`config.mk`:
```
export PLATFORM = ihp-sg13g2
export DESIGN_NAME = temporizador_ausencia
export DESIGN_NICKNAME = d
export VERILOG_FILES = /design/src/rtl/temporizador_ausencia.sv
export SDC_FILE = /design/constraint.sdc
export NUM_CORES = 1
export LEC_CHECK = 0
export BUFFER_PORTS_ARGS = -buffer_cell sg13g2_buf_4
export CAP_MARGIN = 20
export CORE_AREA = 20 20 83 86
export CTS_BUF_LIST = sg13g2_buf_8
export CTS_CLUSTER_DIAMETER = 100
export CTS_CLUSTER_SIZE = 7
export DETAILED_ROUTE_END_ITERATION = 6
export DIE_AREA = 0 0 103 106
export GPL_TIMING_DRIVEN = 0
export PLACE_DENSITY = 0.72
export SYNTH_ARGS = -nofsm -noshare
export SYNTH_HDL_FRONTEND = slang
export SYNTH_SLANG_ARGS = --single-unit
export TNS_END_PERCENT = 50
```
`constraint.sdc`:
```
create_clock -name clk -period 1.5 [get_ports clk]
set_input_delay 0.375 -clock clk [delete_from_list [all_inputs] [get_ports clk]]
set_output_delay 0.375 -clock clk [all_outputs]
set_load 0.01 [all_outputs]
```
`src/rtl/temporizador_ausencia.sv`:
```
// Absence timer: counts a no-presence interval in prescaled ticks while the
// lighting FSM holds enable, and returns a one-cycle timeout pulse to its c input.
module temporizador_ausencia #(
  parameter int PRESCALE = 1000,
  parameter int TIMEOUT  = 30,
  parameter int TW       = 8
) (
  input  logic          clk,
  input  logic          rst_n,
  input  logic          enable,
  input  logic          presenca,
  output logic          timeout,
  output logic [TW-1:0] remaining,
  output logic          ativo
);

  localparam int PW = (PRESCALE > 1) ? $clog2(PRESCALE) : 1;
  localparam logic [PW-1:0] PS_LAST = PW'(PRESCALE - 1);
  localparam logic [TW-1:0] RELOAD  = TW'(TIMEOUT);

  typedef enum logic [1:0] {IDLE, COUNTING, EXPIRED} state_t;

  state_t        state, state_nx;
  logic [PW-1:0] prescaler, prescaler_nx;
  logic [TW-1:0] count, count_nx;
  logic          timeout_nx;

  // NOTE: sequential state uses non-blocking assignments so every register
  // samples the values from before this edge, independent of statement order.
  always_ff @(posedge clk or negedge rst_n) begin
    if (!rst_n) begin
      state     <= IDLE;
      prescaler <= '0;
      count     <= '0;
      timeout   <= 1'b0;
    end else begin
      state     <= state_nx;
      prescaler <= prescaler_nx;
      count     <= count_nx;
      timeout   <= timeout_nx;
    end
  end

  always_comb begin
    // NOTE: every signal gets a default before the case so no path can infer a latch.
    state_nx     = state;
    prescaler_nx = prescaler;
    count_nx     = count;
    timeout_nx   = 1'b0;
    unique case (state)
      IDLE: begin
        prescaler_nx = '0;
        count_nx     = '0;
        if (enable) begin
          state_nx = COUNTING;
          count_nx = RELOAD;
        end
      end
      COUNTING: begin
        if (!enable) begin
          state_nx     = IDLE;
          count_nx     = '0;
          prescaler_nx = '0;
        end else if (presenca) begin
          count_nx     = RELOAD;
          prescaler_nx = '0;
        end else if (prescaler == PS_LAST) begin
          // count is always >= 1 here, so the decrement cannot wrap
          prescaler_nx = '0;
          count_nx     = count - 1'b1;
          if (count == TW'(1)) begin
            state_nx   = EXPIRED;
            timeout_nx = 1'b1;
          end
        end else begin
          prescaler_nx = prescaler + 1'b1;
        end
      end
      EXPIRED: begin
        prescaler_nx = '0;
        count_nx     = '0;
        if (!enable) state_nx = IDLE;
      end
      default: begin
        state_nx     = IDLE;
        prescaler_nx = '0;
        count_nx     = '0;
      end
    endcase
  end

  assign remaining = count;
  assign ativo     = (state == COUNTING);

endmodule
```
* Yosys cells after proc, flatten, opt, wreduce, memory -nomap -nowiden *
Cells that the tools add are included.

word-level totals
  output and inout bits = 10
  bits of input ports = 4
  register bits = 21

cells by class
  equality and inequality tests = 10
  add/subtract/negate cells = 2
  mux-type cells = 21
  reduce and logical (&&, ||, !) cells = 2

operator list
  operator                                                number
  two-way mux 10 bit                                      4
  two-way mux 8 bit                                       3
  case mux 8 bit (2 select lines)                         1
  two-way mux 2 bit                                       6
  adder 10 x 1 -> 10 bit (second input constant)          1
  equality test 10 bit (second input constant)            1
  equality test 8 x 1 -> 1 bit (second input constant)    1
  subtractor 8 x 1 -> 8 bit (second input constant)       1
  inequality test 3 x 2 -> 1 bit (second input constant)  2
  case mux 2 bit (3 select lines)                         1
  two-way mux 1 bit                                       5
  two-way mux 5 bit                                       1
  AND reduction 5 bit                                     1
  inequality test 2 bit (second input constant)           2
  inequality test 4 x 3 -> 1 bit (second input constant)  1
  inequality test 3 bit (second input constant)           1
  equality test 2 x 1 -> 1 bit (second input constant)    1
  equality test 2 bit (second input constant)             1
  logical NOT 2 bit                                       1

* Logic depth before layout (Yosys ltp) *
Gate-level depths: netlist of the first run.

  word-level depth = 6
  gate-level depth with buffers = 5
  gate-level depth less buffers = 4

* Least setup slack after synthesis of the first run *
No wires, ideal clock.

  path type = register to register
  start = reg prescaler[8]
  end = reg count[7] (netlist: remaining[7])
  cell stages (with the launch flop) = 5
  setup time = 0.122 ns
  data arrival time = 1.031 ns
  path slack = 0.347 ns
  required time = 1.378 ns
  cell sequence = dfrbpq_1 > nand4_1 > or4_1 > nor4_2 > mux2_1

between the ends
  longest elaborated chain between the ends = 2

ends and longest elaborated chain
  element                                   line  source
  start: declaration                        24    logic [PW-1:0] prescaler, prescaler_nx;
  start signal: assignment                  38    prescaler <= prescaler_nx;
  equality test 10 bit                      67    end else if (prescaler == PS_LAST) begin
  inequality test 4 x 3 -> 1 bit (no line)  n/a
  end signal: assignment                    39    count <= count_nx;
  end: declaration                          25    logic [TW-1:0] count, count_nx;

Every way passes these cells.
A chain may end at the register's enable or synchronous reset.

* Worst setup path in the final report of the first run *
Same ends and word-level chain as after synthesis.

==> results of run 1 <==
==> path summary, 6_finish.rpt <==
kind                                 to  slack [ns]  depth (start not counted)
hold / removal             prescaler[0]        0.31                          1
setup reg to reg           remaining[7]        0.16                          4
min in group asynchronous      state[1]        0.55                          2
hold reg to reg            prescaler[0]        0.31                          1
setup / recovery           remaining[7]        0.16                          4
max in group asynchronous      state[0]        0.65                          3
==> layer usage <==
| layer | GRT usage | share of wire | vias up |
|---|---|---|---|
| Metal5 | 0 | 0 | - |
| Metal4 | 0 | 0.015 | 0 |
| Metal3 | 0.07538 | 0.47 | 8 |
| Metal2 | 0.1117 | 0.51 | 379 |
| Metal1 | - | - | 453 |
==> layout make-up <==
type,instances,share of cell area
Buffer,2,0.006284
Clock buffer,5,0.05106
Inverter,5,0.01178
Multi-Input combinational cell,84,0.3810
Sequential cell,21,0.4454
Clock inverter,3,0.007070
Timing Repair Buffer,18,0.09741
==> per-stage QoR <==
stage / setup slack, ns / instance area [µm²] / util / power (mW)
after detailed placement: 0.1542 / 2175 / 0.5764 / 0.8276
after floorplan: 0.3470 / 1950 / - / 0.7971
after global routing: 0.07407 / 2310 / 0.6120 / 1.255
after global placement: 0.1508 / 2139 / 0.5668 / 0.8239
after CTS: 0.1497 / 2310 / 0.6120 / 1.223
final: 0.1619 / 2310 / 0.6120 / 1.214
==> cell families after synthesis <==
group,Yosys count,synth area share
AO/OA/AOI/OAI,6,0.03070
buffers and inverters,7,0.02140
multiplexers,3,0.02791
flip-flops,21,0.5274
XOR/XNOR,10,0.07442
AND/OR/NAND/NOR,65,0.3181
==> worst reg2reg max path: stages, from the launching register on <==
cell      delay [ns]
dfrbpq_1        0.21
nand4_1         0.32
or4_1           0.34
nor4_2          0.17
mux2_1          0.18
==> flip-flops by register name, indices dropped and copies added, names as in the netlist <==
register / cells
prescaler: 10
remaining: 8
state: 2
timeout: 1
==> cells in the final DEF, fill, tap and decap left out <==
master / count
dfrbpq_1: 21
nor2_1: 17
buf_4: 13
inv_1: 8
nand2b_1: 7
buf_1: 7
nor3_1: 6
nor2b_1: 5
nand3_1: 5
nand2_1: 5
and2_1: 5
xor2_1: 5
xnor2_1: 5
a21oi_1: 5
buf_8: 5
nand4_1: 4
and4_1: 4
mux2_1: 3
or4_1: 2
nor4_2: 2
or2_1: 1
nor4_1: 1
a221oi_1: 1
and3_1: 1
==> power groups by stage <==
stage,Clock [mW],Combinational (mW),Sequential (mW)
3_3_place_gp,0,0.0467,0.777
4_1_cts,0.401,0.0504,0.771
2_1_floorplan,0,0.0191,0.778
5_1_grt,0.429,0.0540,0.772
6_report,0.392,0.0494,0.772
3_5_place_dp,0,0.0499,0.778
==> flow_summary.ini, run 1 <==
[outcome]
status = finished, final reports clean

[setup_path]
required_ns = 1.52
path_class = flop to flop
path_max_fanout = 5
cp.buffers_inverters = 0
cp_top_family = simple AND/OR/NAND/NOR gates
reg2reg_from = prescaler[8]
cp-startpoint = prescaler[8]
worstPathArrival_ns = 1.36
crit_path_end_kind = flop
start_kind = flop
cp_slowest_stage_delay_ns = 0.34
slowest_stage = or4_1
crit_chain = nand4_1 -> or4_1 -> nor4_2 -> mux2_1

[route]
wl_per_cell_um = 23.04
dr.first_iter.drc_count = 19
drcViolationCount = 0
avgViaCountPerCell = 6.087
wl_metal2_mm = 1.628
wirelength_mm = 3.179
wl_metal3_mm = 1.502
drtAntennaViolNets = 0
metal4_length_um = 48
drtPass1Iterations = 4
num_vias = 840

[sta]
finClkSkew_ns = 0.001368
finalCritPeriodShare = 0.8921
setup_viol = 0
drv_slew = 0
fin_setup_tns_ns = 0
slew_headroom = 0.8679
drv_fanout = 0
worst_slew_pin_slew_ns = 0.3313
finalHoldViolCount = 0
whs_ns = 0.3147
min_period_ns = 1.338
fmax_mhz = 747.3
rsz0062_at_grt = no

[power]
p_int_mw = 1.039
swShare = 0.1439
powerDensity_mw_per_mm2 = 525.4
combPwrFrac = 0.041
irDropWorstVdd_mv = 5.438
total_leakage_power_nw = 102.2
clkPwrFrac = 0.323
power.net_switching_mw = 0.1746
p_seq_frac = 0.636

[floorplanning]
start_util = 0.5168
core_area_mm2 = 0.003774
die-area_mm2 = 0.01092
fp.dieH_um = 106
num_tap_cells = 0
ios = 14
dieWidth_um = 103
rows = 16

[cells_and_area]
seqCellArea_mm2 = 0.001029
insertedDiodeCount = 0
finalNetCount = 141
fin_cells = 138
n_fill_cell = 210
multi_input_area_um2 = 880.0
layout-drive-gt1-share = 0.1449
syn_to_final_growth_pct = 18.42

[placement]
gp_congestion = 0.4885
place_inst = 130
io_buffers = 13
dpl.hpwl_mm = 2.374

[clock_network]
cts_resized = 0
clock_latency_ns = 0.14
cts.clk_slew.worst_paths_ns = 0.03
cts.htree.levels = 2
cts_hold_buf = 0
clkSinkCount = 21
cts_setup_buffers = 0
root_buffer = buf_8
cts_tree = done
clock_path_buffers = 2
cts_buffers = 5

[global_route]
grt_antenna_before_repair = 0
track_usage = 0.04547
grt_pass1_vias = 912
grt_max_degree = 9
overflow = 0
grt_pass1_wl_mm = 5.428

[worst_hold_path]
hp-start = prescaler[0]
worstHoldPathType = flop to flop

[synth]
synth_top_cells_by_area = dfrbpq_1 (53%), nor2_1 (6.3%), xnor2_1 (3.7%), xor2_1 (3.7%), nand2b_1 (3.3%)
syn_area_mm2 = 0.001950
ys_top_cells_by_count = dfrbpq_1 (21), nor2_1 (17), nand2b_1 (7), nor3_1 (6)
synth_seq_cells = 21
ys_seq_area_frac = 0.5274
yosys.area.top_type = dfrbpq_1
yosysWarnings = 1
synth.most_common_cell = dfrbpq_1
synth_cells = 112
avgSynthCellArea_um2 = 17.42
syn_nets = 116
yosysTopAreaCellShare = 0.5274
ys_types = 22
synthFlopType = dfrbpq_1

[job]
drv_cap = 0
Power figures use the tool's default switching activity.
==> run 2: changes to the inputs <==
--- a/config.mk
+++ b/config.mk
@@ -14,7 +14,7 @@
 export DETAILED_ROUTE_END_ITERATION = 6
 export DIE_AREA = 0 0 103 106
 export GPL_TIMING_DRIVEN = 0
-export PLACE_DENSITY = 0.72
+export PLACE_DENSITY = 0.82
 export SYNTH_ARGS = -nofsm -noshare
 export SYNTH_HDL_FRONTEND = slang
 export SYNTH_SLANG_ARGS = --single-unit
==> run 2 against run 1 <==
Compared with the run above:
- setup slack improved by 0.0028 ns
- register-to-register slack barely moved
- die area did not move
==> flow_summary.ini, run 2 (same netlist as run 1, synthesis figures left out) <==
[clock_network]
clkSinkCount = 21
clock_path_buffers = 2
cts_setup_buffers = 0
cts_hold_buf = 0
root_buffer = buf_8
cts_tree = done
clock_latency_ns = 0.14
cts.htree.levels = 2
cts_buffers = 5
cts.clk_slew.worst_paths_ns = 0.03

[route]
num_vias = 870
drcViolationCount = 0
drtAntennaViolNets = 0
dr.first_iter.drc_count = 50
wl_per_cell_um = 23.53
drtPass1Iterations = 4
avgViaCountPerCell = 6.304
wirelength_mm = 3.247

[power]
powerDensity_mw_per_mm2 = 525.3
total_leakage_power_nw = 104.6
irDropWorstVdd_mv = 4.082

[global_route]
overflow = 0
metal4_usage = 0
grt_pass1_wl_mm = 5.436
track_usage = 0.04537
use_metal2 = 0.1195
grt_pass1_vias = 889
metal3_usage = 0.06945
grt_max_degree = 9
grt_antenna_before_repair = 0
busiest_layer = Metal2

[sta]
finalHoldViolCount = 0
setup_slack_ns = 0.1647
slew_headroom = 0.8639
worst_slew_pin_slew_ns = 0.3414
min_period_ns = 1.335
drv_slew = 0
finClkSkew_ns = 0.001707
finalCritPeriodShare = 0.8902
rsz0062_at_grt = no
setup_viol = 0
fin_setup_tns_ns = 0
drv_fanout = 0
fmax_mhz = 748.9

[setup_path]
cp_top_family = simple AND/OR/NAND/NOR gates
r2r_setup_slack_ns = 0.16
path_max_fanout = 5
crit_chain = nand4_1 -> or4_1 -> nor4_2 -> mux2_1
slowest_stage = or4_1
cp.buffers_inverters = 0
worstPathArrival_ns = 1.36
start_kind = flop
crit_path_end_kind = flop
required_ns = 1.52
cp_slowest_stage_delay_ns = 0.34
path_class = flop to flop

[floorplanning]
ios = 14
fp.dieH_um = 106
core_area_mm2 = 0.003774
rows = 16
die-area_mm2 = 0.01092
num_tap_cells = 0
dieWidth_um = 103
start_util = 0.5168

[outcome]
status = finished, final reports clean

[cells_and_area]
layout_common_cells = dfrbpq_1 (21), nor2_1 (17), buf_4 (13)
insertedDiodeCount = 0
largest_reg_flops = 10
finalNetCount = 141
multi_input_area_um2 = 887.2
top_register = prescaler
n_fill_cell = 195
layout-drive-gt1-share = 0.1522
syn_to_final_growth_pct = 18.79
mostFrequentLayoutCell = dfrbpq_1
seqCellArea_mm2 = 0.001029

[placement]
gp_congestion = 0.4778
pre_cts_slack_ns = 0.1643
io_buffers = 13
dpl.hpwl_mm = 2.475

[worst_hold_path]
worstHoldPathType = flop to flop

[job]
drv_cap = 0
[run 2: cell count changes in the layout (fill, tap and decap cells not counted)]
cell and change:
nor3_2 +1, nor3_1 -1
[run 2: per-stage QoR]
| stage | instance area (µm²) | instances | hold WS [ns] | util | power, mW |
|---|---|---|---|---|---|
| floorplan | 1950 | 112 | 0.2809 | - | 0.7971 |
| global placement | 2139 | 125 | 0.2957 | 0.5668 | 0.8229 |
| detailed placement | 2175 | 130 | 0.3035 | 0.5764 | 0.8271 |
| CTS | 2310 | 138 | 0.3113 | 0.6120 | 1.225 |
| global route | 2317 | 138 | 0.3568 | 0.6139 | 1.259 |
| finish | 2317 | 138 | 0.3141 | 0.6139 | 1.217 |
[run 2: per-layer routing]
metal / vias up / routed length, µm
Metal5: - / 0
Metal1: 450 / -
Metal3: 30 / 1376
Metal2: 390 / 1764
Metal4: 0 / 107
[run 2: final timing paths]
path                                    from           end  cells past startpoint
worst min-delay path            prescaler[0]  prescaler[0]                      1
min in group asynchronous              rst_n  remaining[5]                      2
worst max register to register  prescaler[7]  remaining[7]                      4
worst min register to register  prescaler[0]  prescaler[0]                      1
worst max-delay path            prescaler[7]  remaining[7]                      4
max in group asynchronous              rst_n  prescaler[6]                      3
[run 2: power breakdown]
group | total [mW] | switching [mW] | internal [mW]
combinational | 0.0487 | 0.0264 | 0.0223
clock | 0.397 | 0.145 | 0.252
sequential | 0.771 | 0.00639 | 0.765
total | 1.22 | 0.178 | 1.04
[run 2: repair_timing]
item | in CTS | in global routing
hold endpoints to repair | 0 | 0
resized for setup | 0 | 1
endpoints found under the setup margin | 0 | 1
[run 2: area by class of cell]
cell class | count | share of cell area
Sequential cell | 21 | 0.4440
Multi-Input combinational cell | 84 | 0.3829
Timing Repair Buffer | 18 | 0.09710
Clock buffer | 5 | 0.05090
Inverter | 5 | 0.01175
Clock inverter | 3 | 0.007048
Buffer | 2 | 0.006265
==> run 3: changes to the inputs <==
--- a/config.mk
+++ b/config.mk
@@ -5,12 +5,12 @@
 export SDC_FILE = /design/constraint.sdc
 export NUM_CORES = 1
 export LEC_CHECK = 0
+export ABC_AREA = 1
 export BUFFER_PORTS_ARGS = -buffer_cell sg13g2_buf_4
 export CAP_MARGIN = 20
 export CORE_AREA = 20 20 83 86
 export CTS_BUF_LIST = sg13g2_buf_8
 export CTS_CLUSTER_DIAMETER = 100
-export CTS_CLUSTER_SIZE = 7
 export DETAILED_ROUTE_END_ITERATION = 6
 export DIE_AREA = 0 0 103 106
 export GPL_TIMING_DRIVEN = 0
==> run 3 against run 2 <==
Compared with the run above:
- sequential cell count stayed put
- global-route usage rose by 0.21 points
- final area up 0.39%
- first-iteration DRC count rose by 46%
- sequential share of layout area fell by 0.17 points
==> flow_summary.ini, run 3 <==
[clock_network]
clock_path_buffers = 2
cts.clk_slew.worst_paths_ns = 0.03
cts_buffers = 5
root_buffer = buf_8
clock_latency_ns = 0.14
cts_tree = done
cts_resized = 0
cts_hold_buf = 0
cts_setup_buffers = 0
clkSinkCount = 21
cts.htree.levels = 2

[floorplanning]
fp.dieH_um = 106
ios = 14
start_util = 0.5231
core_area_mm2 = 0.003774
die-area_mm2 = 0.01092
num_tap_cells = 0
dieWidth_um = 103
rows = 16

[synth]
synth_top_cells_by_area = dfrbpq_1 (52%), nand2_1 (8.1%), nor2_1 (7.0%), nor3_1 (5.1%), nand3_1 (4.1%)
synthFlopType = dfrbpq_1
syn_area_mm2 = 0.001974
yosysTopAreaCellShare = 0.5211
synth_seq_cells = 21
ys_types = 22
synth_cells = 132
syn_nets = 136
ys_top_cells_by_count = nand2_1 (22), dfrbpq_1 (21), nor2_1 (19), inv_1 (12), nor3_1 (11)
avgSynthCellArea_um2 = 14.96
ys_seq_area_frac = 0.5211
yosysWarnings = 1
synth.most_common_cell = nand2_1
yosys.area.top_type = dfrbpq_1

[cells_and_area]
top_register = prescaler
fin_cells = 157
layout_common_cells = nand2_1 (22), dfrbpq_1 (21), nor2_1 (19)
final_core_util = 0.6163
syn_to_final_growth_pct = 17.83
insertedDiodeCount = 0
largest_reg_flops = 10
finalNetCount = 160
mostFrequentLayoutCell = nand2_1
n_fill_cell = 204
layout-drive-gt1-share = 0.2166

[worst_hold_path]
worstHoldPathType = flop to flop

[setup_path]
slowest_stage = nand2_2
crit_path_end_kind = flop
path_max_fanout = 8
start_kind = primary input
worstPathArrival_ns = 1.17
path_class = primary input to flop
cp_slowest_stage_delay_ns = 0.18
required_ns = 1.51
crit_chain = buf_4 -> nor2b_2 -> inv_1 -> nor2_2 -> nand2_2 -> inv_4 -> nand2_1 -> a21oi_1

[power]
powerDensity_mw_per_mm2 = 536.0
p_int_mw = 1.053
combPwrFrac = 0.057
swShare = 0.1552
p_seq_frac = 0.626
clkPwrFrac = 0.317
total_leakage_power_nw = 102.2
power.net_switching_mw = 0.1935
irDropWorstVdd_mv = 3.610

[route]
wl_per_cell_um = 21.18
num_vias = 933
wirelength_mm = 3.326
drtAntennaViolNets = 0
drtPass1Iterations = 4
drcViolationCount = 0
avgViaCountPerCell = 5.943
dr.first_iter.drc_count = 73

[outcome]
status = finished, final reports clean

[placement]
io_buffers = 13
gp_congestion = 0.4978
pre_cts_slack_ns = 0.2121
dpl.hpwl_mm = 2.609
place_inst = 149

[job]
drv_cap = 0

[sta]
slew_headroom = 0.9039
min_period_ns = 1.156
fmax_mhz = 865.2
finClkSkew_ns = 0.002221
worst_slew_pin_slew_ns = 0.2409
drv_slew = 0
setup_slack_ns = 0.3442
rsz0062_at_grt = no
finalCritPeriodShare = 0.7705
drv_fanout = 0
setup_viol = 0
fin_setup_tns_ns = 0
finalHoldViolCount = 0

[global_route]
grt_antenna_before_repair = 0
grt_pass1_vias = 924
grt_max_degree = 9
overflow = 0
grt_pass1_wl_mm = 5.616
track_usage = 0.04749
## run 3: power groups by stage
stage          Sequential, mW  Combinational (mW)  Clock (mW)
2_1_floorplan           0.786              0.0335           0
3_3_place_gp            0.785              0.0669           0
3_5_place_dp            0.786              0.0719           0
4_1_cts                 0.780              0.0723       0.400
5_1_grt                 0.781              0.0790       0.423
6_report                0.780              0.0716       0.395
## run 3: cell type report
class | count | area (µm²) | share of cell area
clock buffers | 5 | 117.9 | 0.05070
clock inverters | 3 | 16.33 | 0.007020
inverters | 16 | 101.6 | 0.04368
multi-input cells | 95 | 843.7 | 0.3627
flip-flops and latches | 21 | 1029 | 0.4423
repair buffers | 17 | 217.7 | 0.09360
## run 3: kinds of logic after synthesis
kind of cell | share of synthesized area
buffers and inverters | 0.05147
DFF | 0.5211
xor gates and xnor gates | 0.02206
and+or+nand+nor | 0.3594
AOI/OAI and AO/OA | 0.04596
## run 3: path summary, 6_finish.rpt
check	depth (start not counted)	from	to	slack, ns
worst max-delay path	8	enable	prescaler[8]	0.34
worst min-delay path	1	prescaler[0]	prescaler[0]	0.28
worst max register to register	8	prescaler[0]	remaining[2]	0.42
worst min register to register	1	prescaler[0]	prescaler[0]	0.28
max in group asynchronous	3	rst_n	state[1]	0.62
min in group asynchronous	2	rst_n	timeout	0.57
## run 3: stage by stage
stage	cell area (µm²)	total power [mW]	hold slack, ns
5_1_grt	2326	1.284	0.2932
6_report	2326	1.247	0.2808
4_1_cts	2326	1.253	0.2841
2_1_floorplan	1974	0.8200	0.2587
3_3_place_gp	2163	0.8523	0.2693
3_5_place_dp	2192	0.8584	0.2763
## run 3: worst max-delay path, delay by kind of cell
family,cells,cell delay (ns)
buffers and inverters,3,0.24
AO/OA/AOI/OAI,1,0.07
AND/OR/NAND/NOR,4,0.48
## run 3: per-layer routing
metal,GRT usage,routed length (µm)
Metal3,0.06945,1423
Metal4,0,95
Metal2,0.1297,1807
Metal5,0,0
